This design was run with a modified .lib file in place of the original IHP SG13G2 PDK's. Gate delays, capacitances and power were changed (see the excerpt below), so these are not the results of the original IHP SG13G2. The PDK's .lef, .gds and wire RC files are unchanged.

## config.mk

```make
export PLATFORM = ihp-sg13g2
export DESIGN_NAME = periph_io_ctrl_flat
export DESIGN_NICKNAME = d
export VERILOG_FILES = /design/src/rtl/periph_io_ctrl_pkg.sv /design/src/rtl/periph_io_ctrl_if.sv /design/src/rtl/periph_io_ctrl_input_debounce.sv /design/src/rtl/periph_io_ctrl.sv /design/src/flat_wrapper.sv
export SDC_FILE = /design/constraint.sdc
export NUM_CORES = 1
export LEC_CHECK = 0
export ABC_AREA = 1
export BUFFER_PORTS_ARGS = -buffer_cell sg13g2_buf_2
export CORE_UTILIZATION = 59
export DETAILED_ROUTE_END_ITERATION = 12
export LIB_FILES = /design/modified/sg13g2_stdcell_typ_1p20V_25C.lib
export PLACE_DENSITY = 0.85
export SYNTH_ARGS = -nofsm -noshare
export SYNTH_HDL_FRONTEND = slang
export SYNTH_HIERARCHICAL = 1
export SYNTH_SLANG_ARGS = --single-unit
```

## constraint.sdc

```tcl
create_clock -name clk -period 3.8 [get_ports clk]
set_input_delay 0.76 -clock clk [delete_from_list [all_inputs] [get_ports clk]]
set_output_delay 0.76 -clock clk [all_outputs]
set_load 0.03 [all_outputs]
```

## src/rtl/periph_io_ctrl_pkg.sv

```systemverilog
// Shared constants, register map and bus types for the peripheral I/O controller.
package periph_io_ctrl_pkg;

  localparam int unsigned N_IN    = 19;
  localparam int unsigned ADDR_W  = 3;
  localparam int unsigned DATA_W  = 32;
  localparam int unsigned LED_W   = 16;
  localparam int unsigned COLOR_W = 3;
  localparam int unsigned DUTY_W  = 8;
  localparam int unsigned TONE_W  = 20;

  // RGB register field positions
  localparam int unsigned RGB_C0_LSB   = 0;
  localparam int unsigned RGB_C1_LSB   = 3;
  localparam int unsigned RGB_DUTY_LSB = 8;

  // Register word indices
  localparam logic [ADDR_W-1:0] REG_IN_STATE = ADDR_W'(0);
  localparam logic [ADDR_W-1:0] REG_IN_EDGE  = ADDR_W'(1);
  localparam logic [ADDR_W-1:0] REG_LED      = ADDR_W'(2);
  localparam logic [ADDR_W-1:0] REG_RGB      = ADDR_W'(3);
  localparam logic [ADDR_W-1:0] REG_TONE     = ADDR_W'(4);
  localparam logic [ADDR_W-1:0] REG_IRQ_MASK = ADDR_W'(5);

  typedef enum logic [0:0] {
    ST_IDLE = 1'b0,
    ST_ACK  = 1'b1
  } bus_state_e;

  typedef struct packed {
    logic              we;
    logic [ADDR_W-1:0] addr;
    logic [DATA_W-1:0] wdata;
  } bus_cmd_t;

endpackage

```

## src/rtl/periph_io_ctrl_if.sv

```systemverilog
// CPU-side register bus: one request per two cycles, single-cycle ack pulse.
interface periph_io_ctrl_if;
  import periph_io_ctrl_pkg::*;

  logic              bus_req;
  logic              bus_we;
  logic [ADDR_W-1:0] bus_addr;
  logic [DATA_W-1:0] bus_wdata;
  logic              bus_ack;
  logic [DATA_W-1:0] bus_rdata;

  modport master (output bus_req, bus_we, bus_addr, bus_wdata,
                  input  bus_ack, bus_rdata);
  modport slave  (input  bus_req, bus_we, bus_addr, bus_wdata,
                  output bus_ack, bus_rdata);
endinterface

```

## src/rtl/periph_io_ctrl_input_debounce.sv

```systemverilog
// One board input: 2-flop synchronizer followed by a consecutive-difference debouncer.
module input_debounce #(
  parameter int unsigned DB_CYCLES = 4
) (
  input  logic clk,
  input  logic rst_n,
  input  logic raw,
  output logic state,
  output logic rise_c
);

  localparam int unsigned CNT_W = (DB_CYCLES > 1) ? $clog2(DB_CYCLES) : 1;
  localparam logic [CNT_W-1:0] CNT_LAST = CNT_W'(DB_CYCLES - 1);

  logic [1:0]       sync;
  logic [CNT_W-1:0] cnt;
  logic             differ_c;
  logic             commit_c;

  // Commit happens on the cycle the counter has seen DB_CYCLES differing samples
  always_comb begin
    differ_c = sync[1] ^ state;
    commit_c = differ_c && (cnt == CNT_LAST);
    rise_c   = commit_c && sync[1];
  end

  // Synchronizer chain
  always_ff @(posedge clk or negedge rst_n) begin
    if (!rst_n) sync <= 2'b00;
    else        sync <= {sync[0], raw};
  end

  // Debounce counter and stable state
  always_ff @(posedge clk or negedge rst_n) begin
    if (!rst_n) begin
      cnt   <= '0;
      state <= 1'b0;
    end else if (!differ_c) begin
      cnt <= '0;
    end else if (commit_c) begin
      cnt   <= '0;
      state <= sync[1];
    end else begin
      cnt <= cnt + CNT_W'(1);
    end
  end

endmodule

```

## src/rtl/periph_io_ctrl.sv

```systemverilog
// Memory-mapped board I/O: debounced inputs with edge IRQ, LEDs, PWM RGB and tone output.
module periph_io_ctrl
  import periph_io_ctrl_pkg::*;
#(
  parameter int unsigned DB_CYCLES = 4
) (
  input  logic               clk,
  input  logic               rst,
  periph_io_ctrl_if.slave    bus,
  input  logic [N_IN-1:0]    switches_and_buttons,
  output logic               irq,
  output logic [LED_W-1:0]   LEDs,
  output logic [COLOR_W-1:0] RBG_0,
  output logic [COLOR_W-1:0] RBG_1,
  output logic               sound_L,
  output logic               sound_R
);

  bus_state_e        state, state_next;
  bus_cmd_t          cmd_c;
  logic              accept_c, ack_next;
  logic [DATA_W-1:0] rd_val_c, rdata_next;
  logic              wr_c;

  logic [N_IN-1:0]    in_state, rise_c, in_edge, in_edge_next, irq_mask, irq_mask_next;
  logic [COLOR_W-1:0] col0, col1;
  logic [DUTY_W-1:0]  duty, pwm_cnt;
  logic [TONE_W-1:0]  tone, tone_cnt;

  // Per-bit synchronizer/debouncer
  for (genvar i = 0; i < N_IN; i++) begin : g_in
    input_debounce #(.DB_CYCLES(DB_CYCLES)) u_db (
      .clk    (clk),
      .rst_n  (rst),
      .raw    (switches_and_buttons[i]),
      .state  (in_state[i]),
      .rise_c (rise_c[i])
    );
  end

  // Bus command view and read mux of current register contents
  always_comb begin
    cmd_c = '{we: bus.bus_we, addr: bus.bus_addr, wdata: bus.bus_wdata};
    rd_val_c = '0;
    case (cmd_c.addr)
      REG_IN_STATE: rd_val_c = DATA_W'(in_state);
      REG_IN_EDGE:  rd_val_c = DATA_W'(in_edge);
      REG_LED:      rd_val_c = DATA_W'(LEDs);
      REG_RGB:      rd_val_c = DATA_W'({duty, 2'b00, col1, col0});
      REG_TONE:     rd_val_c = DATA_W'(tone);
      REG_IRQ_MASK: rd_val_c = DATA_W'(irq_mask);
      default:      rd_val_c = '0;
    endcase
  end

  // Bus FSM next state and registered ack/rdata values
  always_comb begin
    state_next = state;
    ack_next   = 1'b0;
    rdata_next = '0;
    accept_c   = 1'b0;
    case (state)
      ST_IDLE: begin
        if (bus.bus_req) begin
          state_next = ST_ACK;
          ack_next   = 1'b1;
          accept_c   = 1'b1;
          if (!cmd_c.we) rdata_next = rd_val_c;
        end
      end
      ST_ACK:  state_next = ST_IDLE;
      default: state_next = ST_IDLE;
    endcase
  end

  // Bus FSM state register
  always_ff @(posedge clk or negedge rst) begin
    if (!rst) begin
      state         <= ST_IDLE;
      bus.bus_ack   <= 1'b0;
      bus.bus_rdata <= '0;
    end else begin
      state         <= state_next;
      bus.bus_ack   <= ack_next;
      bus.bus_rdata <= rdata_next;
    end
  end

  // Edge latch with W1C (set wins) and mask update
  always_comb begin
    wr_c = accept_c && cmd_c.we;
    in_edge_next = in_edge | rise_c;
    if (wr_c && cmd_c.addr == REG_IN_EDGE)
      in_edge_next = (in_edge & ~cmd_c.wdata[N_IN-1:0]) | rise_c;
    irq_mask_next = irq_mask;
    if (wr_c && cmd_c.addr == REG_IRQ_MASK) irq_mask_next = cmd_c.wdata[N_IN-1:0];
  end

  // Control registers and interrupt output
  always_ff @(posedge clk or negedge rst) begin
    if (!rst) begin
      in_edge  <= '0;
      irq_mask <= '0;
      irq      <= 1'b0;
      LEDs     <= '0;
      col0     <= '0;
      col1     <= '0;
      duty     <= '0;
    end else begin
      in_edge  <= in_edge_next;
      irq_mask <= irq_mask_next;
      irq      <= |(in_edge_next & irq_mask_next);
      if (wr_c && cmd_c.addr == REG_LED) LEDs <= cmd_c.wdata[LED_W-1:0];
      if (wr_c && cmd_c.addr == REG_RGB) begin
        col0 <= cmd_c.wdata[RGB_C0_LSB +: COLOR_W];
        col1 <= cmd_c.wdata[RGB_C1_LSB +: COLOR_W];
        duty <= cmd_c.wdata[RGB_DUTY_LSB +: DUTY_W];
      end
    end
  end

  // Free-running PWM for the two RGB LEDs
  always_ff @(posedge clk or negedge rst) begin
    if (!rst) begin
      pwm_cnt <= '0;
      RBG_0   <= '0;
      RBG_1   <= '0;
    end else begin
      pwm_cnt <= pwm_cnt + DUTY_W'(1);
      RBG_0   <= (pwm_cnt < duty) ? col0 : '0;
      RBG_1   <= (pwm_cnt < duty) ? col1 : '0;
    end
  end

  // Square-wave tone: toggle every TONE cycles, silent when TONE is zero
  always_ff @(posedge clk or negedge rst) begin
    if (!rst) begin
      tone     <= '0;
      tone_cnt <= '0;
      sound_L  <= 1'b0;
    end else if (wr_c && cmd_c.addr == REG_TONE) begin
      tone     <= cmd_c.wdata[TONE_W-1:0];
      tone_cnt <= '0;
      sound_L  <= 1'b0;
    end else if (tone == '0) begin
      tone_cnt <= '0;
      sound_L  <= 1'b0;
    end else if (tone_cnt == tone - TONE_W'(1)) begin
      tone_cnt <= '0;
      sound_L  <= ~sound_L;
    end else begin
      tone_cnt <= tone_cnt + TONE_W'(1);
    end
  end

  // Right channel mirrors left
  always_comb sound_R = sound_L;

endmodule

```

## src/flat_wrapper.sv

```systemverilog
// flat-port wrapper written by rule: the top's interface ports become plain ports
module periph_io_ctrl_flat import periph_io_ctrl_pkg::*;
#(
  parameter int unsigned DB_CYCLES = 4
)
  (clk, rst, switches_and_buttons, irq, LEDs, RBG_0, RBG_1, sound_L, sound_R, bus_bus_req, bus_bus_we, bus_bus_addr, bus_bus_wdata, bus_bus_ack, bus_bus_rdata);
  periph_io_ctrl_if bus_i ();
  input  logic clk;
  input  logic rst;
  input  logic [N_IN-1:0] switches_and_buttons;
  output logic irq;
  output logic [LED_W-1:0] LEDs;
  output logic [COLOR_W-1:0] RBG_0;
  output logic [COLOR_W-1:0] RBG_1;
  output logic sound_L;
  output logic sound_R;
  input wire logic [$bits(bus_i.bus_req)-1:0] bus_bus_req;
  input wire logic [$bits(bus_i.bus_we)-1:0] bus_bus_we;
  input wire logic [$bits(bus_i.bus_addr)-1:0] bus_bus_addr;
  input wire logic [$bits(bus_i.bus_wdata)-1:0] bus_bus_wdata;
  output wire logic [$bits(bus_i.bus_ack)-1:0] bus_bus_ack;
  output wire logic [$bits(bus_i.bus_rdata)-1:0] bus_bus_rdata;
  assign bus_i.bus_req = bus_bus_req;
  assign bus_i.bus_we = bus_bus_we;
  assign bus_i.bus_addr = bus_bus_addr;
  assign bus_i.bus_wdata = bus_bus_wdata;
  assign bus_bus_ack = bus_i.bus_ack;
  assign bus_bus_rdata = bus_i.bus_rdata;
  periph_io_ctrl #(.DB_CYCLES(DB_CYCLES)) u_core (.clk(clk), .rst(rst), .bus(bus_i), .switches_and_buttons(switches_and_buttons), .irq(irq), .LEDs(LEDs), .RBG_0(RBG_0), .RBG_1(RBG_1), .sound_L(sound_L), .sound_R(sound_R));
endmodule
```

## ihp-sg13g2_excerpts/config.mk

```make
# From ihp-sg13g2/config.mk (excerpt)
# A value set with ?= is a default, which the design's own settings replace.
export DONT_USE_CELLS += \
sg13g2_lgcp_1 \
sg13g2_sighold \
sg13g2_slgcp_1 \
sg13g2_dfrbp_2
export IO_PLACER_V ?= Metal2
export IO_PLACER_H ?= Metal3
export MIN_ROUTING_LAYER    ?= Metal2
export MAX_ROUTING_LAYER    ?= Metal5
```

## ihp-sg13g2_excerpts/tech.lef

```lef
# From ihp-sg13g2/lef/sg13g2_tech.lef (excerpt)
LAYER Metal1
  TYPE ROUTING ;
  DIRECTION HORIZONTAL ;
  PITCH 0.42 ;
  WIDTH 0.16 ;
END Metal1
LAYER Metal2
  TYPE ROUTING ;
  DIRECTION VERTICAL ;
  PITCH 0.48 ;
  WIDTH 0.20 ;
END Metal2
LAYER Metal3
  TYPE ROUTING ;
  DIRECTION HORIZONTAL ;
  PITCH 0.42 ;
  WIDTH 0.20 ;
END Metal3
LAYER Metal4
  TYPE ROUTING ;
  DIRECTION VERTICAL ;
  PITCH 0.48 ;
  WIDTH 0.20 ;
END Metal4
LAYER Metal5
  TYPE ROUTING ;
  DIRECTION HORIZONTAL ;
  PITCH 0.42 ;
  WIDTH 0.20 ;
END Metal5
# From ihp-sg13g2/lef/sg13g2_stdcell.lef (excerpt)
SITE CoreSite
  CLASS CORE ;
  SIZE 0.48 BY 3.78 ;
END CoreSite
```

## ihp-sg13g2_excerpts/setRC.tcl

```tcl
# From ihp-sg13g2/setRC.tcl (excerpt)
# Resistance in kohm and capacitance in pF, per um of wire. Final timing uses extracted values instead.
set_layer_rc -layer Metal2 -resistance 2.53519E-03 -capacitance 1.69121E-04
set_layer_rc -layer Metal3 -resistance 1.54329E-03 -capacitance 1.82832E-04
set_layer_rc -layer Metal4 -resistance 6.31424E-04 -capacitance 1.66454E-04
set_layer_rc -layer Metal5 -resistance 6.84051E-04 -capacitance 8.57431E-05
set_wire_rc -signal -resistance 2.07259E-03 -capacitance 1.73072E-04
set_wire_rc -clock -resistance 2.48603E-03 -capacitance 1.44812E-04
```

## ihp-sg13g2_excerpts/modified/cells.lib

```liberty
/* modified .lib: these are not the original PDK's values */
/* An excerpt, not the whole library; the values are the modified ones that the flow read. Cells:
   for some kinds of gate, the type with the most instances after synthesis of the first run. It
   also covers part of the worst setup path after layout of the first run. Some of that path's arcs
   have their delay table, with only the index points near the path's slews and loads. The other
   tables are samples, cut to their first index points. Everything else is left out. */
/* /design/modified/sg13g2_stdcell_typ_1p20V_25C.lib (modified) */
library (sg13g2_stdcell_typ_1p20V_25C) {
  delay_model : table_lookup;
  capacitive_load_unit (1,pf);
  leakage_power_unit : "1pW";
  time_unit : "1ns";
  voltage_unit : "1V";
  nom_voltage : 1.2;
  power_lut_template (POWER_7x7ds1) {
    variable_1 : input_transition_time;
    variable_2 : total_output_net_capacitance;
  }
  lu_table_template (TIMING_DELAY_7x7ds1) {
    variable_1 : input_net_transition;
    variable_2 : total_output_net_capacitance;
  }
  power_lut_template (passive_POWER_7x1ds1) {
    variable_1 : input_transition_time;
  }
  cell (sg13g2_a21oi_1) {
    area : 9.072;
    cell_leakage_power : 123.635;
    pin (Y) {
      direction : "output";
      function : "!((A1*A2)+B1)";
      timing () {
        related_pin : "A1";
        timing_sense : negative_unate;
        timing_type : combinational;
        cell_rise (TIMING_DELAY_7x7ds1) {
          index_1 ("0.0186, 0.0966, 0.174");
          index_2 ("0.001, 0.0234, 0.039");
          values ( \
            "0.0436265, 0.166194, 0.249924", \
            "0.0675625, 0.196381, 0.280506", \
            "0.080665, 0.22176, 0.306956" \
          );
        }
      }
    }
    pin (A1) {
      direction : "input";
      capacitance : 0.00250155;
    }
    pin (A2) {
      direction : "input";
      capacitance : 0.00253108;
    }
    pin (B1) {
      direction : "input";
      capacitance : 0.00238898;
    }
  }
  cell (sg13g2_and3_1) {
    area : 12.7008;
    cell_leakage_power : 237.592;
    pin (X) {
      direction : "output";
      function : "(A*B*C)";
      timing () {
        related_pin : "A";
        timing_sense : positive_unate;
        timing_type : combinational;
        cell_rise (TIMING_DELAY_7x7ds1) {
          index_1 ("0.0186, 0.0966, 0.174");
          index_2 ("0.001, 0.0234, 0.039");
          values ( \
            "0.109678, 0.20192, 0.255555", \
            "0.148474, 0.241338, 0.295324", \
            "0.176716, 0.271452, 0.325465" \
          );
        }
      }
    }
    pin (A) {
      direction : "input";
      capacitance : 0.00268786;
    }
    pin (B) {
      direction : "input";
      capacitance : 0.00266527;
    }
    pin (C) {
      direction : "input";
      capacitance : 0.00267383;
    }
  }
  cell (sg13g2_buf_1) {
    area : 7.2576;
    cell_leakage_power : 220.634;
    pin (X) {
      direction : "output";
      function : "A";
      timing () {
        related_pin : "A";
        timing_sense : positive_unate;
        timing_type : combinational;
        cell_fall (TIMING_DELAY_7x7ds1) {
          index_1 ("0.174, 0.3294");
          index_2 ("0.001, 0.0234, 0.039");
          values ( \
            "0.108584, 0.168368, 0.204478", \
            "0.136707, 0.200427, 0.236439" \
          );
        }
      }
    }
    pin (A) {
      direction : "input";
      capacitance : 0.00169754;
    }
  }
  cell (sg13g2_dfrbpq_1) {
    area : 48.9888;
    cell_leakage_power : 959.77;
    pin (Q) {
      direction : "output";
      function : "IQ";
      timing () {
        related_pin : "CLK";
        timing_sense : non_unate;
        timing_type : rising_edge;
        cell_fall (TIMING_DELAY_7x7ds1) {
          index_1 ("0.0186, 0.0966");
          index_2 ("0.0234, 0.039, 0.0648");
          values ( \
            "0.204936, 0.238856, 0.294842", \
            "0.241916, 0.275971, 0.331927" \
          );
        }
      }
    }
    pin (CLK) {
      direction : "input";
      capacitance : 0.00213265;
      internal_power () {
        rise_power (passive_POWER_7x1ds1) {
          index_1 ("0.0186, 0.0966, 0.174");
          values ( \
            "0.00938978, 0.00906142, 0.00908386" \
          );
        }
      }
    }
    pin (D) {
      direction : "input";
      capacitance : 0.00109311;
    }
    pin (RESET_B) {
      direction : "input";
      capacitance : 0.00391673;
    }
    ff (IQ,IQN) {
      clear : "RESET_B'";
      clocked_on : "CLK";
      next_state : "D";
    }
  }
  cell (sg13g2_inv_1) {
    area : 5.4432;
    cell_leakage_power : 117.186;
    pin (Y) {
      direction : "output";
      function : "!(A)";
      timing () {
        related_pin : "A";
        timing_sense : negative_unate;
        timing_type : combinational;
        cell_fall (TIMING_DELAY_7x7ds1) {
          index_1 ("0.0186, 0.0966");
          index_2 ("0.001, 0.0234, 0.039");
          values ( \
            "0.0176966, 0.0642119, 0.0948811", \
            "0.0353189, 0.104886, 0.138379" \
          );
        }
      }
    }
    pin (A) {
      direction : "input";
      capacitance : 0.00243733;
    }
  }
  cell (sg13g2_mux2_1) {
    area : 18.144;
    cell_leakage_power : 359.655;
    pin (X) {
      direction : "output";
      function : "(!S*A0)+(S*A1)";
      timing () {
        related_pin : "A0";
        timing_sense : positive_unate;
        timing_type : combinational;
        cell_rise (TIMING_DELAY_7x7ds1) {
          index_1 ("0.0186, 0.0966");
          index_2 ("0.001, 0.0234");
          values ( \
            "0.0692086, 0.131073", \
            "0.100319, 0.162475" \
          );
        }
      }
    }
    pin (A0) {
      direction : "input";
      capacitance : 0.0030308;
    }
    pin (A1) {
      direction : "input";
      capacitance : 0.00314422;
    }
    pin (S) {
      direction : "input";
      capacitance : 0.00550484;
    }
  }
  cell (sg13g2_nand2_1) {
    area : 7.2576;
    cell_leakage_power : 80.4331;
    pin (Y) {
      direction : "output";
      function : "!(A*B)";
      internal_power () {
        related_pin : "B";
        rise_power (POWER_7x7ds1) {
          index_1 ("0.0186, 0.0966, 0.174");
          index_2 ("0.001, 0.0234, 0.039");
          values ( \
            "0.00168797, 0.00181564, 0.00179428", \
            "0.00155596, 0.00169785, 0.00170234", \
            "0.00165664, 0.00164448, 0.00167659" \
          );
        }
      }
    }
    pin (A) {
      direction : "input";
      capacitance : 0.0024819;
    }
    pin (B) {
      direction : "input";
      capacitance : 0.00256118;
    }
  }
  cell (sg13g2_nand4_1) {
    area : 10.8864;
    pin (Y) {
      direction : "output";
      function : "!(A*B*C*D)";
      timing () {
        related_pin : "A";
        timing_sense : negative_unate;
        timing_type : combinational;
        cell_fall (TIMING_DELAY_7x7ds1) {
          index_1 ("0.0186, 0.0966, 0.174, 0.3294");
          index_2 ("0.001, 0.0234, 0.039");
          values ( \
            "0.0537137, 0.222037, 0.337192", \
            "0.0782868, 0.253331, 0.368917", \
            "0.0956008, 0.28458, 0.400894", \
            "0.120381, 0.341055, 0.463155" \
          );
        }
      }
    }
    pin (A) {
      direction : "input";
      capacitance : 0.00246909;
    }
    pin (B) {
      direction : "input";
      capacitance : 0.00258889;
    }
    pin (C) {
      direction : "input";
      capacitance : 0.002605;
    }
    pin (D) {
      direction : "input";
      capacitance : 0.00257943;
    }
  }
  cell (sg13g2_nor2_1) {
    area : 7.2576;
    cell_leakage_power : 89.5574;
    pin (Y) {
      direction : "output";
      function : "!(A+B)";
    }
    pin (A) {
      direction : "input";
      capacitance : 0.00301027;
    }
    pin (B) {
      direction : "input";
      capacitance : 0.00288987;
    }
  }
  cell (sg13g2_nor2_2) {
    area : 10.8864;
    pin (Y) {
      direction : "output";
      function : "!(A+B)";
      timing () {
        related_pin : "B";
        timing_sense : negative_unate;
        timing_type : combinational;
        cell_rise (TIMING_DELAY_7x7ds1) {
          index_1 ("0.0186, 0.0966, 0.174, 0.3294");
          index_2 ("0.001, 0.0234");
          values ( \
            "0.0366519, 0.117194", \
            "0.0608702, 0.157226", \
            "0.0733323, 0.190703", \
            "0.090615, 0.241896" \
          );
        }
      }
    }
    pin (A) {
      direction : "input";
      capacitance : 0.00574529;
    }
    pin (B) {
      direction : "input";
      capacitance : 0.00554828;
    }
  }
  cell (sg13g2_o21ai_1) {
    area : 9.072;
    cell_leakage_power : 141.837;
    pin (Y) {
      direction : "output";
      function : "!((A1+A2)*B1)";
      timing () {
        related_pin : "A1";
        timing_sense : negative_unate;
        timing_type : combinational;
        cell_rise (TIMING_DELAY_7x7ds1) {
          index_1 ("0.0186, 0.0966");
          index_2 ("0.001, 0.0234");
          values ( \
            "0.0614942, 0.205737", \
            "0.0877204, 0.235549" \
          );
        }
      }
      internal_power () {
        related_pin : "B1";
        rise_power (POWER_7x7ds1) {
          index_1 ("0.0186, 0.0966");
          index_2 ("0.001, 0.0234, 0.039");
          values ( \
            "0.00119104, 0.00155222, 0.00154686", \
            "0.00108318, 0.00138622, 0.00141363" \
          );
        }
      }
    }
    pin (A1) {
      direction : "input";
      capacitance : 0.0028321;
    }
    pin (A2) {
      direction : "input";
      capacitance : 0.0028061;
    }
    pin (B1) {
      direction : "input";
      capacitance : 0.00269609;
    }
  }
  cell (sg13g2_tielo) {
    area : 7.2576;
    cell_leakage_power : 89.6644;
    pin (L_LO) {
      direction : "output";
      function : "0";
    }
  }
  cell (sg13g2_xnor2_1) {
    area : 14.5152;
    cell_leakage_power : 239.563;
    pin (Y) {
      direction : "output";
      function : "!(A^B)";
      timing () {
        related_pin : "A";
        timing_sense : non_unate;
        timing_type : combinational;
        cell_rise (TIMING_DELAY_7x7ds1) {
          index_1 ("0.0186, 0.0966");
          index_2 ("0.001, 0.0234, 0.039");
          values ( \
            "0.0603797, 0.206921, 0.306745", \
            "0.090951, 0.242627, 0.342856" \
          );
        }
      }
    }
    pin (A) {
      direction : "input";
      capacitance : 0.00416012;
    }
    pin (B) {
      direction : "input";
      capacitance : 0.00376535;
    }
  }
}
```

Results with the modified .lib:
; ---- Cells and area after synthesis of the first run, for the excerpt's cell types
[synth_cell_usage]
columns = lib_cell, count, total_area_um2
row1 = nand2_1, 300, 2177.3
row2 = dfrbpq_1, 240, 11757.3
row3 = inv_1, 162, 881.8
row4 = o21ai_1, 133, 1206.6
row5 = nor2_1, 50, 362.9
row6 = a21oi_1, 47, 426.4
row7 = buf_1, 45, 326.6
row8 = xnor2_1, 25, 362.9
row9 = nand4_1, 10, 108.9
row10 = nor2_2, 2, 21.8
row11 = mux2_1, 1, 18.1
row12 = and3_1, 1, 12.7
row13 = tielo, 1, 7.3
row14 = other types (16), 278, 2837.6
row15 = all cells, 1295, 20508.1

; ---- Slew, load and delay along the final worst setup path of the first run
; Loads are pin plus wire capacitance. Wire resistance can move a delay away from a plain table lookup.
[layout_launch]
kind = register -> register
launch_clock_arrival_ns = 0.2741
[layout_arcs]
columns = lib_cell, arc, edge_in_out, wire_delay_in_ns, input_slew_ns, fanout, load_cap_pF, cell_delay_ns, t_out_ns
row1 = dfrbpq_1, CLK -> Q, rise -> fall, 0.0000, 0.0238, 5, 0.0238, 0.2082, 0.4823
row2 = nor2_2, B -> Y, fall -> rise, 0.0003, 0.0773, 3, 0.0102, 0.0928, 0.5753
row3 = nand4_1, A -> Y, rise -> fall, 0.0001, 0.0784, 5, 0.0214, 0.2304, 0.8058
row4 = inv_2, A -> Y, fall -> rise, 0.0002, 0.2453, 2, 0.0071, 0.0568, 0.8629
row5 = nand4_1, A -> Y, rise -> fall, 0.0001, 0.0488, 3, 0.0151, 0.1707, 1.0336
row6 = inv_2, A -> Y, fall -> rise, 0.0002, 0.1838, 2, 0.0090, 0.0560, 1.0899
row7 = nand4_1, A -> Y, rise -> fall, 0.0001, 0.0452, 4, 0.0180, 0.1918, 1.2818
row8 = inv_2, A -> Y, fall -> rise, 0.0001, 0.2124, 2, 0.0076, 0.0554, 1.3373
row9 = nand4_1, A -> Y, rise -> fall, 0.0001, 0.0462, 4, 0.0188, 0.1975, 1.5349
row10 = nor2_2, B -> Y, fall -> rise, 0.0003, 0.2189, 2, 0.0099, 0.1286, 1.6637
row11 = nand4_1, A -> Y, rise -> fall, 0.0001, 0.1039, 4, 0.0206, 0.2338, 1.8976
row12 = inv_2, A -> Y, fall -> rise, 0.0004, 0.2391, 2, 0.0074, 0.0572, 1.9553
row13 = nand3_1, A -> Y, rise -> fall, 0.0001, 0.0488, 3, 0.0116, 0.1134, 2.0688
row14 = nand2_1, B -> Y, fall -> rise, 0.0001, 0.1112, 1, 0.0035, 0.0605, 2.1294
row15 = nand2_1, A -> Y, rise -> fall, 0.0000, 0.0426, 1, 0.0032, 0.0443, 2.1737
row16 = nand2_1, B -> Y, fall -> rise, 0.0000, 0.0340, 2, 0.0080, 0.0494, 2.2232
row17 = nand3_1, B -> Y, rise -> fall, 0.0001, 0.0463, 7, 0.0266, 0.2068, 2.4301
row18 = buf_1, A -> X, fall -> fall, 0.0001, 0.2211, 8, 0.0336, 0.2011, 2.6313
row19 = nand3_1, A -> Y, fall -> rise, 0.0008, 0.1144, 1, 0.0033, 0.0572, 2.6894
row20 = inv_1, A -> Y, rise -> fall, 0.0000, 0.0445, 1, 0.0045, 0.0320, 2.7214
[layout_path_end]
arrival_ns = 2.7214
required_time_ns = 3.9681
setup_slack_ns = 1.2466

Results with the modified .lib:
==> flow_metrics.env, run 1 <==
export IMPL_dr_first_iter_drc_count=506
export IMPL_worstHoldEndpoint="u_core/g_in[15].u_db/sync[1]"
export IMPL_initial_core_util_pct=60.8
export IMPL_drv_fanout=0
export IMPL_cts_hold_buf=0
export IMPL_cp_common_cell="nand4_1"
export IMPL_syn_inst=1295
export IMPL_dr_total_vias=8772
export IMPL_critical_path_class="flip-flop to flip-flop"
export IMPL_ir_worst_vdd_uv=5220
export IMPL_finalClockSkew_ns=0.00587
export IMPL_grt_usage_pct=9.97
export IMPL_ys_ff_latch=240
export IMPL_static_leakage_power_uw=1.31
export IMPL_clkTransAtPathRegs_ns=0.03
export IMPL_relSlewSlack_pct=82.8
export IMPL_routabilityCongestion=0.472
export IMPL_cts_buffer_depth=3
export IMPL_viasPerCell=5.99
export IMPL_worstHoldStart="u_core/g_in[15].u_db/sync[0]"
export IMPL_crit_required_ns=3.97
export IMPL_rows=48
export IMPL_timing_rr_end="u_core/tone_cnt[11]"
export IMPL_layout_nets=1522
export IMPL_grt_pass1_vias=8743
export IMPL_drive_gt1_share_pct=18.5
export IMPL_drt_wl_total_mm=36.4
export IMPL_ys_warn_count=23
export IMPL_post_route_period_util_pct=67.2
export IMPL_status="finished, final reports clean"
export IMPL_max_stage_delay_ns=0.23
export IMPL_ys_flop_type="dfrbpq_1"
export IMPL_r2r_cells=19
export IMPL_dp_cells=1423
export IMPL_cts_sinks=240
export IMPL_dpl_hpwl_mm=27.8
export IMPL_synth_avg_cell_area_um2=15.8
export IMPL_path_cells="nor2_2 > nand4_1 > inv_2 > nand4_1 > inv_2 > nand4_1 > inv_2 > nand4_1 > nor2_2 > nand4_1 > inv_2 > nand3_1 > nand2_1 > nand2_1 > nand2_1 > nand3_1 > buf_1 > nand3_1 > inv_1"
export IMPL_r2r_slack_ns=1.25
export IMPL_cts_root_buf="buf_8"
export IMPL_multi_input_area_um2=6880
export IMPL_slew_violations=0
export IMPL_final_cells=1464
export IMPL_post_cts_setup_buffers=0
export IMPL_cts_tree="built"
export IMPL_drcViolationCount=0
export IMPL_setup_viol=0
export IMPL_grt_pass1_wl_mm=57.9
export IMPL_cp_arrival_ns=2.72
export IMPL_io_buffers=91
export IMPL_io_pin_count=116
export IMPL_fp_dieArea_um2=49000
export IMPL_synth_cell_types=29
export IMPL_reg2reg_from="u_core/tone[0]"
export IMPL_startpoint_type="flip-flop"
export IMPL_maxCapViolations=0
export IMPL_hold_depth=0
export IMPL_rsz0062_at_grt="no"
export IMPL_crit_slowest_cell="nand4_1"
export IMPL_die_y_um=221
export IMPL_min_path_type="flip-flop to flip-flop"
export IMPL_syn_area_um2=20500
export IMPL_cts_buffers=39
export IMPL_wl_per_cell_um=24.9
export IMPL_htreeDepth=3
export IMPL_seq_area_um2=11800
export IMPL_drt_pass1_iter_count=4
export IMPL_postRouteAntennaNets=0
export IMPL_p_per_area_nw_per_um2=288
export IMPL_tap_cells=0
export IMPL_clock_fmax_mhz=392
export IMPL_worstPathMaxFanout=8
export IMPL_fillers=1497
export IMPL_syn2layout_area_growth_pct=13.1
export IMPL_seq_area_frac_synth_pct=57.3
export IMPL_tns_ns=0
export IMPL_tightest_slew_ns=0.432
export IMPL_n_antenna_cell=0
export IMPL_finalCriticalPeriod_ns=2.55
export IMPL_grt_max_degree=9
export IMPL_antenna_found_initial=0
export IMPL_cts_repair_resized=0
export IMPL_crit_path_end_kind="flip-flop"
export IMPL_clk_latency_ns=0.28
export IMPL_globalRouteOverflowTotal=0
export IMPL_hold_viol_final=0
export IMPL_core_area_um2=33700
export IMPL_die_w_um=221
-- synthesized netlist by cell type, drive strengths merged, types with 3 or more instances --
| cell type | number | area, um2 |
|---|---|---|
| nand2b | 25 | 227 |
| buf | 54 | 468 |
| a21oi | 47 | 426 |
| o21ai | 133 | 1210 |
| xnor2 | 25 | 363 |
| inv | 223 | 1390 |
| xor2 | 5 | 72.6 |
| a221oi | 21 | 305 |
| nor2b | 12 | 109 |
| nor3 | 3 | 27.2 |
| nand4 | 10 | 109 |
| nand2 | 376 | 3000 |
| dfrbpq | 240 | 11800 |
| nor2 | 52 | 385 |
| nand3 | 59 | 535 |
-- worst max-delay path: cells and delay by family, from the launching register on --
kind	cells	cell delay (ns)
flops	1	0.21
buf+inv	6	0.47
simple gates	13	1.77
-- how the worst max path moves through the flow --
| stage | from | to | slack (ns) | cells past startpoint |
|---|---|---|---|---|
| after floorplan | u_core/tone_cnt[0] | u_core/tone_cnt[19] | 1.90 | 21 |
| after global routing | u_core/tone[0] | u_core/tone_cnt[12] | 0.87 | 18 |
| after global placement | bus_bus_addr[0] | u_core/LEDs[14] | 1.28 | 9 |
| after CTS | u_core/tone[0] | u_core/tone_cnt[12] | 1.28 | 19 |
| after detailed placement | bus_bus_addr[1] | u_core/LEDs[14] | 1.16 | 10 |
| final | u_core/tone[0] | u_core/tone_cnt[11] | 1.25 | 19 |
-- cell usage in the layout (no fill, tap or decap), drive strengths merged --
cell type	n
buf	212
nor2	52
dfrbpq	240
nor2b	12
nand2	376
a22oi	2
inv	223
and2	1
a221oi	21
xnor2	25
o21ai	133
tielo	12
nand3	59
nor3	3
a21o	2
nand4	10
mux2	1
a21oi	47
xor2	5
nand3b	2
nand2b	25
and3	1
-- kinds of logic (layout without fill, tap and decap cells) --
| logic type | after synthesis | count (layout) | synth area share [%] |
|---|---|---|---|
| AND/OR/NAND/NOR | 541 | 541 | 21.7 |
| buffers and inverters | 277 | 435 | 9.08 |
| flip-flops | 240 | 240 | 57.3 |
| AO/OA/AOI/OAI | 205 | 205 | 9.68 |
| XOR/XNOR | 30 | 30 | 2.12 |
| other | 1 | 12 | 0.0354 |
| multiplexers | 1 | 1 | 0.0885 |
-- flip-flops by register name (all words and copies together) (netlist names), 3 cells and up --
register                count
u_core/RBG_0                3
u_core/duty                 8
u_core/g_in.u_db/cnt       38
u_core/col0                 3
u_core/g_in.u_db/sync      38
u_core/pwm_cnt              8
u_core/irq_mask            19
u_core/g_in.u_db/state     19
u_core/in_edge             19
u_core/LEDs                16
u_core/tone_cnt            20
u_core/col1                 3
u_core/tone                20
u_core/RBG_1                3
u_core/bus.bus_rdata       20
-- power breakdown --
| part | total [uW] | internal, uW | switching [uW] |
|---|---|---|---|
| logic | 1040 | 394 | 645 |
| registers | 3900 | 3580 | 319 |
| clock network | 1740 | 1140 | 595 |
-- metal layers --
metal / routed length [um] / part of all wire (%) / track usage (%)
Metal2: 19400 / 53 / 25.2
Metal3: 15000 / 41 / 15.0
Metal5: 0 / 0 / 0
Metal4: 2050 / 5.6 / 0.779
-- area by class of cell --
| type | count | area share [%] |
|---|---|---|
| inverter | 223 | 6.01 |
| tie | 12 | 0.376 |
| clock buffer | 41 | 7.17 |
| timing repair buffer | 171 | 6.06 |
| sequential | 240 | 50.7 |
| multi-input combinational | 777 | 29.7 |
-- through the flow --
stage	setup slack, ns	utilization, %	hold WS, ns	instance area (um2)	power (uW)
global placement	1.28	63.9	0.179	21500	4850
floorplan	1.90	-	0.179	20600	4590
detailed placement	1.16	63.9	0.179	21500	4930
finish	1.25	68.8	0.184	23200	6680
CTS	1.28	68.8	0.184	23200	6690
global route	0.870	68.8	0.185	23200	6980
Power figures use the tool's default switching activity.
==> run 2: changes to the inputs <==
- ABC_AREA: 1 -> 0
- PLACE_DENSITY: 0.85 -> 0.86
- clock period: 3.8 -> 2.7 ns (I/O delays scaled with it)
Results with the modified .lib:
==> run 2 against run 1 <==
Compared with the run above: synthesized cell count decreased by 24%; clock power increased by 41%; combinational power increased by 44%; largest power group unchanged; global-route usage about the same; setup slack got worse by 0.68 ns.
==> flow_metrics.env, run 2 <==
export IMPL_grt_pass1_vias=7692
export IMPL_syn_area_um2=20400
export IMPL_cts_buffer_depth=3
export IMPL_synth_avg_cell_area_um2=20.8
export IMPL_clkTransAtPathRegs_ns=0.02
export IMPL_setup_viol=0
export IMPL_static_leakage_power_uw=1.41
export IMPL_layout_nets=1179
export IMPL_groute_layer_metal4_usage_pct=0.253
export IMPL_antenna_found_initial=0
export IMPL_seq_area_frac_synth_pct=57.7
export IMPL_busiest_layer="Metal2"
export IMPL_critical_path_class="flip-flop to flip-flop"
export IMPL_rsz0062_at_grt="no"
export IMPL_ir_worst_vdd_uv=7240
export IMPL_dpl_hpwl_mm=27.3
export IMPL_post_place_ws_ns=0.517
export IMPL_setup_slack_ns=0.566
export IMPL_stdcell_area_um2=22500
export IMPL_r2r_cells=8
export IMPL_synthMostInstantiatedCell="dfrbpq_1"
export IMPL_final_common_cell="dfrbpq_1"
export IMPL_dp_cells=1080
export IMPL_p_per_area_nw_per_um2=427
export IMPL_hold_depth=0
export IMPL_top_regs="u_core/g_in.u_db/cnt (38), u_core/g_in.u_db/sync (38)"
export IMPL_min_path_type="flip-flop to flip-flop"
export IMPL_clk_latency_ns=0.28
export IMPL_io_pin_count=116
export IMPL_dr_total_vias=7616
export IMPL_grt_pass1_wl_mm=55.7
export IMPL_ys_flop_type="dfrbpq_1"
export IMPL_hold_viol_final=0
export IMPL_finalCriticalPeriod_ns=2.13
export IMPL_cts_hold_buf=0
export IMPL_core_area_um2=33600
export IMPL_startpoint_type="flip-flop"
export IMPL_wl_per_cell_um=32.4
export IMPL_relSlewSlack_pct=79.7
export IMPL_ys_ff_latch=240
export IMPL_syn_inst=980
export IMPL_postRouteAntennaNets=0
export IMPL_viasPerCell=6.79
export IMPL_status="finished, final reports clean"
export IMPL_htreeDepth=3
export IMPL_drv_fanout=0
export IMPL_metal2_usage_pct=26.0
export IMPL_slew_violations=0
export IMPL_synth_cell_types=41
export IMPL_die_w_um=221
export IMPL_io_buffers=91
export IMPL_grt_metal3_usage_pct=14.7
export IMPL_ys_warn_count=23
export IMPL_tightest_slew_ns=0.508
export IMPL_yosys_top_cells_count="dfrbpq_1, mux2_1, nor2_1, inv_1, xnor2_1"
export IMPL_placed_area_um2=20800
export IMPL_rows=48
export IMPL_cts_repair_resized=0
export IMPL_drive_gt1_share_pct=18.6
export IMPL_tns_ns=0
export IMPL_post_route_period_util_pct=79.0
export IMPL_syn2layout_area_growth_pct=10.2
export IMPL_die_y_um=221
export IMPL_globalRouteOverflowTotal=0
export IMPL_initial_core_util_pct=60.6
export IMPL_dr_first_iter_drc_count=463
export IMPL_routabilityCongestion=0.494
export IMPL_final_cells=1121
export IMPL_fp_dieArea_um2=48800
export IMPL_cts_tree="built"
export IMPL_crit_required_ns=2.85
export IMPL_drt_wl_total_mm=36.3
export IMPL_crit_path_end_kind="flip-flop"
export IMPL_n_antenna_cell=0
export IMPL_yosysTopAreaCell="dfrbpq_1"
export IMPL_finalClockSkew_ns=0.00695
export IMPL_cp_arrival_ns=2.29
export IMPL_clock_fmax_mhz=469
export IMPL_drt_pass1_iter_count=5
export IMPL_layout_common_cells="dfrbpq_1, buf_2, buf_1, mux2_1, nor2_1"
export IMPL_drcViolationCount=0
export IMPL_post_cts_setup_buffers=0
export IMPL_cts_sinks=240
export IMPL_grt_max_degree=9
export IMPL_synthTopCellsByArea="dfrbpq_1, mux2_1, xnor2_1"
export IMPL_tap_cells=0
export IMPL_cts_root_buf="buf_8"
export IMPL_grt_usage_pct=9.94
export IMPL_synth_top_area_share_pct=57.7
export IMPL_cts_buffers=39
export IMPL_maxCapViolations=0
export IMPL_worstPathMaxFanout=7
-- run 2: cell types whose count changed in the layout (fill, tap and decap cells not counted), sizes merged, moves of 37 or more --
cell and change:
a22oi +37, inv -157, mux2 +99, nand2 -319, nand3 -42, nor2 +41, o21ai -111
-- run 2: worst max-delay path: stages, from the launching register on --
cell and delay, ns:
dfrbpq_1 0.26, nor4_2 0.32, nand3_1 0.33, nor4_2 0.23
mux2_1 0.18, a221oi_1 0.12, a21o_2 0.21, buf_1 0.25
nor2_2 0.10
-- run 2: cell families (layout without fill, tap and decap cells) --
family                 Yosys count  count (layout)  share of synthesized area, %
flip-flops                     240             240                          57.7
AO/OA/AOI/OAI                  117             117                          6.25
XOR/XNOR                        76              76                          5.41
other                            1              12                        0.0356
buffers and inverters          151             281                          7.12
multiplexers                   104             104                          9.85
AND/OR/NAND/NOR                291             291                          13.6
-- run 2: layout make-up --
| cell class | count | area (um2) |
|---|---|---|
| clock buffers | 41 | 1660 |
| inverters | 66 | 361 |
| multi-input cells | 588 | 7160 |
| fillers | 1432 | 11200 |
| repair buffers | 174 | 1430 |
| tie cells | 12 | 87.1 |
| flip-flops and latches | 240 | 11800 |
-- run 2: metrics by stage --
stage	total power (uW)	utilization [%]	hold WS (ns)
floorplan	6710	-	0.179
global placement	7020	61.9	0.179
detailed placement	7140	61.9	0.179
CTS	9600	66.8	0.186
global route	9970	66.8	0.187
finish	9600	66.8	0.186
-- run 2: final timing paths --
path | end | slack [ns] | from
worst max-delay path | u_core/tone_cnt[11] | 0.57 | u_core/tone[1]
worst min-delay path | u_core/g_in[15].u_db/sync[1] | 0.19 | u_core/g_in[15].u_db/sync[0]
worst max register to register | u_core/tone_cnt[11] | 0.57 | u_core/tone[1]
worst min register to register | u_core/g_in[15].u_db/sync[1] | 0.19 | u_core/g_in[15].u_db/sync[0]
max in group asynchronous | u_core/irq | 1.40 | rst
min in group asynchronous | u_core/g_in[0].u_db/sync[0] | 0.48 | rst
-- run 2: report_power, final --
part	internal (uW)	switching [uW]	total, uW
logic	696	804	1500
clock network	1610	838	2450
registers	5140	518	5650
-- run 2: per-layer routing --
layer	wire length, um	vias to the layer above
Metal3	15100	269
Metal5	46	-
Metal1	-	3769
Metal2	19600	3574
Metal4	1660	4
==> run 3: changes to the inputs <==
- ABC_AREA: 0 -> 1
- PLACE_DENSITY: 0.86 -> 0.85
- clock period: 2.7 -> 2 ns (I/O delays scaled with it)
Results with the modified .lib:
==> run 3 against run 2 <==
Compared with the run above: the run now ends with setup timing unresolved; critical path type unchanged; first-iteration DRC count grew 24%; sequential power increased by 31%; non-clock buffer count grew 69; final area up 6.0%; total power rose by 33%; utilization up 3.8 points; critical path depth grew 14; sequential share of layout area is 2.9 points lower; global-route usage up 0.50 points; final cell count rose by 37%; largest cell class unchanged.
==> flow_metrics.env, run 3 (synthesized netlist as in run 1, its figures left out) <==
export IMPL_critical_path_class="flip-flop to flip-flop"
export IMPL_postRouteAntennaNets=0
export IMPL_drcViolationCount=0
export IMPL_cts_sinks=240
export IMPL_hold_ws_ns=0.184
export IMPL_die_w_um=221
export IMPL_worstHoldStart="u_core/g_in[4].u_db/sync[0]"
export IMPL_static_leakage_power_uw=1.27
export IMPL_routabilityCongestion=0.475
export IMPL_worstHoldEndpoint="u_core/g_in[4].u_db/sync[1]"
export IMPL_setup_slack_ns=-0.152
export IMPL_die_y_um=221
export IMPL_n_antenna_cell=0
export IMPL_pwr_share_comb_pct=16.7
export IMPL_clk_latency_ns=0.28
export IMPL_drive_gt1_share_pct=19.2
export IMPL_hold_depth=0
export IMPL_tap_cells=0
export IMPL_p_per_area_nw_per_um2=538
export IMPL_clockPowerShare_pct=25.6
export IMPL_p_int_uw=9790
export IMPL_startpoint_type="flip-flop"
export IMPL_grt_pass1_vias=8915
export IMPL_finalCriticalPeriod_ns=2.15
export IMPL_wl_per_cell_um=25.0
export IMPL_p_switching_uw=3020
export IMPL_crit_path_end_kind="flip-flop"
export IMPL_fp_dieArea_um2=49000
export IMPL_layout_common_cells="nand2_1, dfrbpq_1, inv_1, buf_1, o21ai_1"
export IMPL_post_route_period_util_pct=108
export IMPL_cts_buffer_depth=3
export IMPL_viasPerCell=6.00
export IMPL_dp_cells=1487
export IMPL_power_switching_share_pct=23.6
export IMPL_crit_required_ns=2.16
export IMPL_grt_pass1_wl_mm=60.2
export IMPL_slew_violations=0
export IMPL_reg2reg_from="u_core/tone[1]"
export IMPL_cts_tree="built"
export IMPL_seqPwrFrac_pct=57.7
export IMPL_layout_nets=1594
export IMPL_cts_buffers=39
export IMPL_grt_max_degree=9
export IMPL_power_uw=12800
export IMPL_r2r_cells=22
export IMPL_dr_total_vias=9211
export IMPL_io_pin_count=116
export IMPL_drt_pass1_iter_count=7
export IMPL_htreeDepth=3
export IMPL_rsz0062_at_grt="yes"
export IMPL_ir_worst_vdd_uv=7140
export IMPL_fin_util_pct=70.6
export IMPL_setup_viol=21
export IMPL_timing_rr_end="u_core/tone_cnt[11]"
export IMPL_cp_arrival_ns=2.31
export IMPL_cts_root_buf="buf_8"
export IMPL_core_area_um2=33700
export IMPL_io_buffers=91
export IMPL_syn2layout_area_growth_pct=16.0
export IMPL_tightest_slew_ns=0.377
export IMPL_dpl_hpwl_mm=29.2
export IMPL_hold_viol_final=0
export IMPL_antenna_found_initial=0
export IMPL_clkTransAtPathRegs_ns=0.02
export IMPL_finalClockSkew_ns=0.00914
export IMPL_clock_fmax_mhz=465
export IMPL_r2r_slack_ns=-0.15
export IMPL_final_cells=1536
export IMPL_drt_wl_total_mm=38.4
export IMPL_violations="setup timing"
export IMPL_drv_fanout=0
export IMPL_maxCapViolations=0
export IMPL_worstPathMaxFanout=6
export IMPL_status="complete, but fails checks"
export IMPL_grt_usage_pct=10.4
export IMPL_min_path_type="flip-flop to flip-flop"
export IMPL_initial_core_util_pct=60.8
export IMPL_globalRouteOverflowTotal=0
export IMPL_cts_hold_buf=0
export IMPL_relSlewSlack_pct=85.0
export IMPL_dr_first_iter_drc_count=574
export IMPL_rows=48
export IMPL_final_common_cell="nand2_1"
export IMPL_top_regs="u_core/g_in.u_db/cnt (38), u_core/g_in.u_db/sync (38)"
## run 3: changes by cell type in the layout (fill, tap and decap cells not counted), moves of 37 or more
cell | before | now
nand2_1 | 37 | 297
o21ai_1 | 22 | 133
inv_1 | 65 | 162
mux2_1 | 78 | 1
nand2_2 | 20 | 79
buf_1 | 82 | 137
nand3_1 | 17 | 59
inv_2 | 1 | 42
a22oi_1 | 39 | 2
## run 3: worst max-delay path by stage
| stage | startpoint | end | slack (ns) | cells past startpoint |
|---|---|---|---|---|
| global placement | u_core/tone[1] | u_core/tone_cnt[3] | -0.05 | 18 |
| finish | u_core/tone[1] | u_core/tone_cnt[11] | -0.15 | 22 |
| global route | u_core/tone[1] | u_core/tone_cnt[11] | -0.41 | 22 |
| CTS | u_core/tone[0] | u_core/tone_cnt[11] | -0.06 | 20 |
| detailed placement | u_core/tone[1] | u_core/tone_cnt[3] | -0.15 | 20 |
| floorplan | u_core/tone_cnt[0] | u_core/tone_cnt[19] | 0.10 | 21 |
## run 3: power groups by stage
stage,sequential [uW],clock [uW],combinational [uW]
floorplan,7380,0,1340
global placement,7360,0,1930
detailed placement,7410,0,2060
CTS,7390,3320,2120
global route,7490,3490,2430
finish,7390,3280,2140
## run 3: per-layer routing
metal,vias up,GRT usage [%],wire length [um]
Metal2,4105,27.8,20700
Metal4,4,0.287,2460
Metal3,388,15.0,15200
Metal5,-,0,19
Metal1,4714,-,-
## run 3: layout make-up
type	count	area [um2]
fillers	1463	9910
repair buffers	243	1980
tie cells	12	87.1
multi-input cells	777	6910
flip-flops and latches	240	11800
clock buffers	41	1660
inverters	223	1390
## run 3: metrics by stage
step	setup WS, ns	area (um2)	setup TNS [ns]
2_1_floorplan	0.101	20600	0
3_5_place_dp	-0.150	22000	-2.60
6_report	-0.152	23800	-2.60
4_1_cts	-0.0576	23800	-0.460
3_3_place_gp	-0.0463	22000	-0.619
5_1_grt	-0.408	23800	-7.70
## run 3: repair_timing
action	CTS	global route
pin swaps	6	8
setup buffers	9	2
endpoints found under the setup margin	21	21
hold endpoints to repair	0	0
gates resized for setup	6	8
## run 3: worst max-delay path, cell delays in order, from the launching register on
cell and delay, ns:
dfrbpq_2 0.18, nor2_2 0.08, nand4_1 0.12, buf_2 0.14, inv_2 0.03, nand4_1 0.11
inv_2 0.04, nand4_1 0.13, inv_2 0.05, nand4_1 0.14, nor2_2 0.11, buf_1 0.09
nand3_1 0.10, nand2_2 0.05, nand2_2 0.04, nand2_2 0.03, nand3_1 0.08, nor2b_1 0.09
nand3_1 0.13, buf_2 0.13, buf_8 0.09, nand3_1 0.04, inv_1 0.02
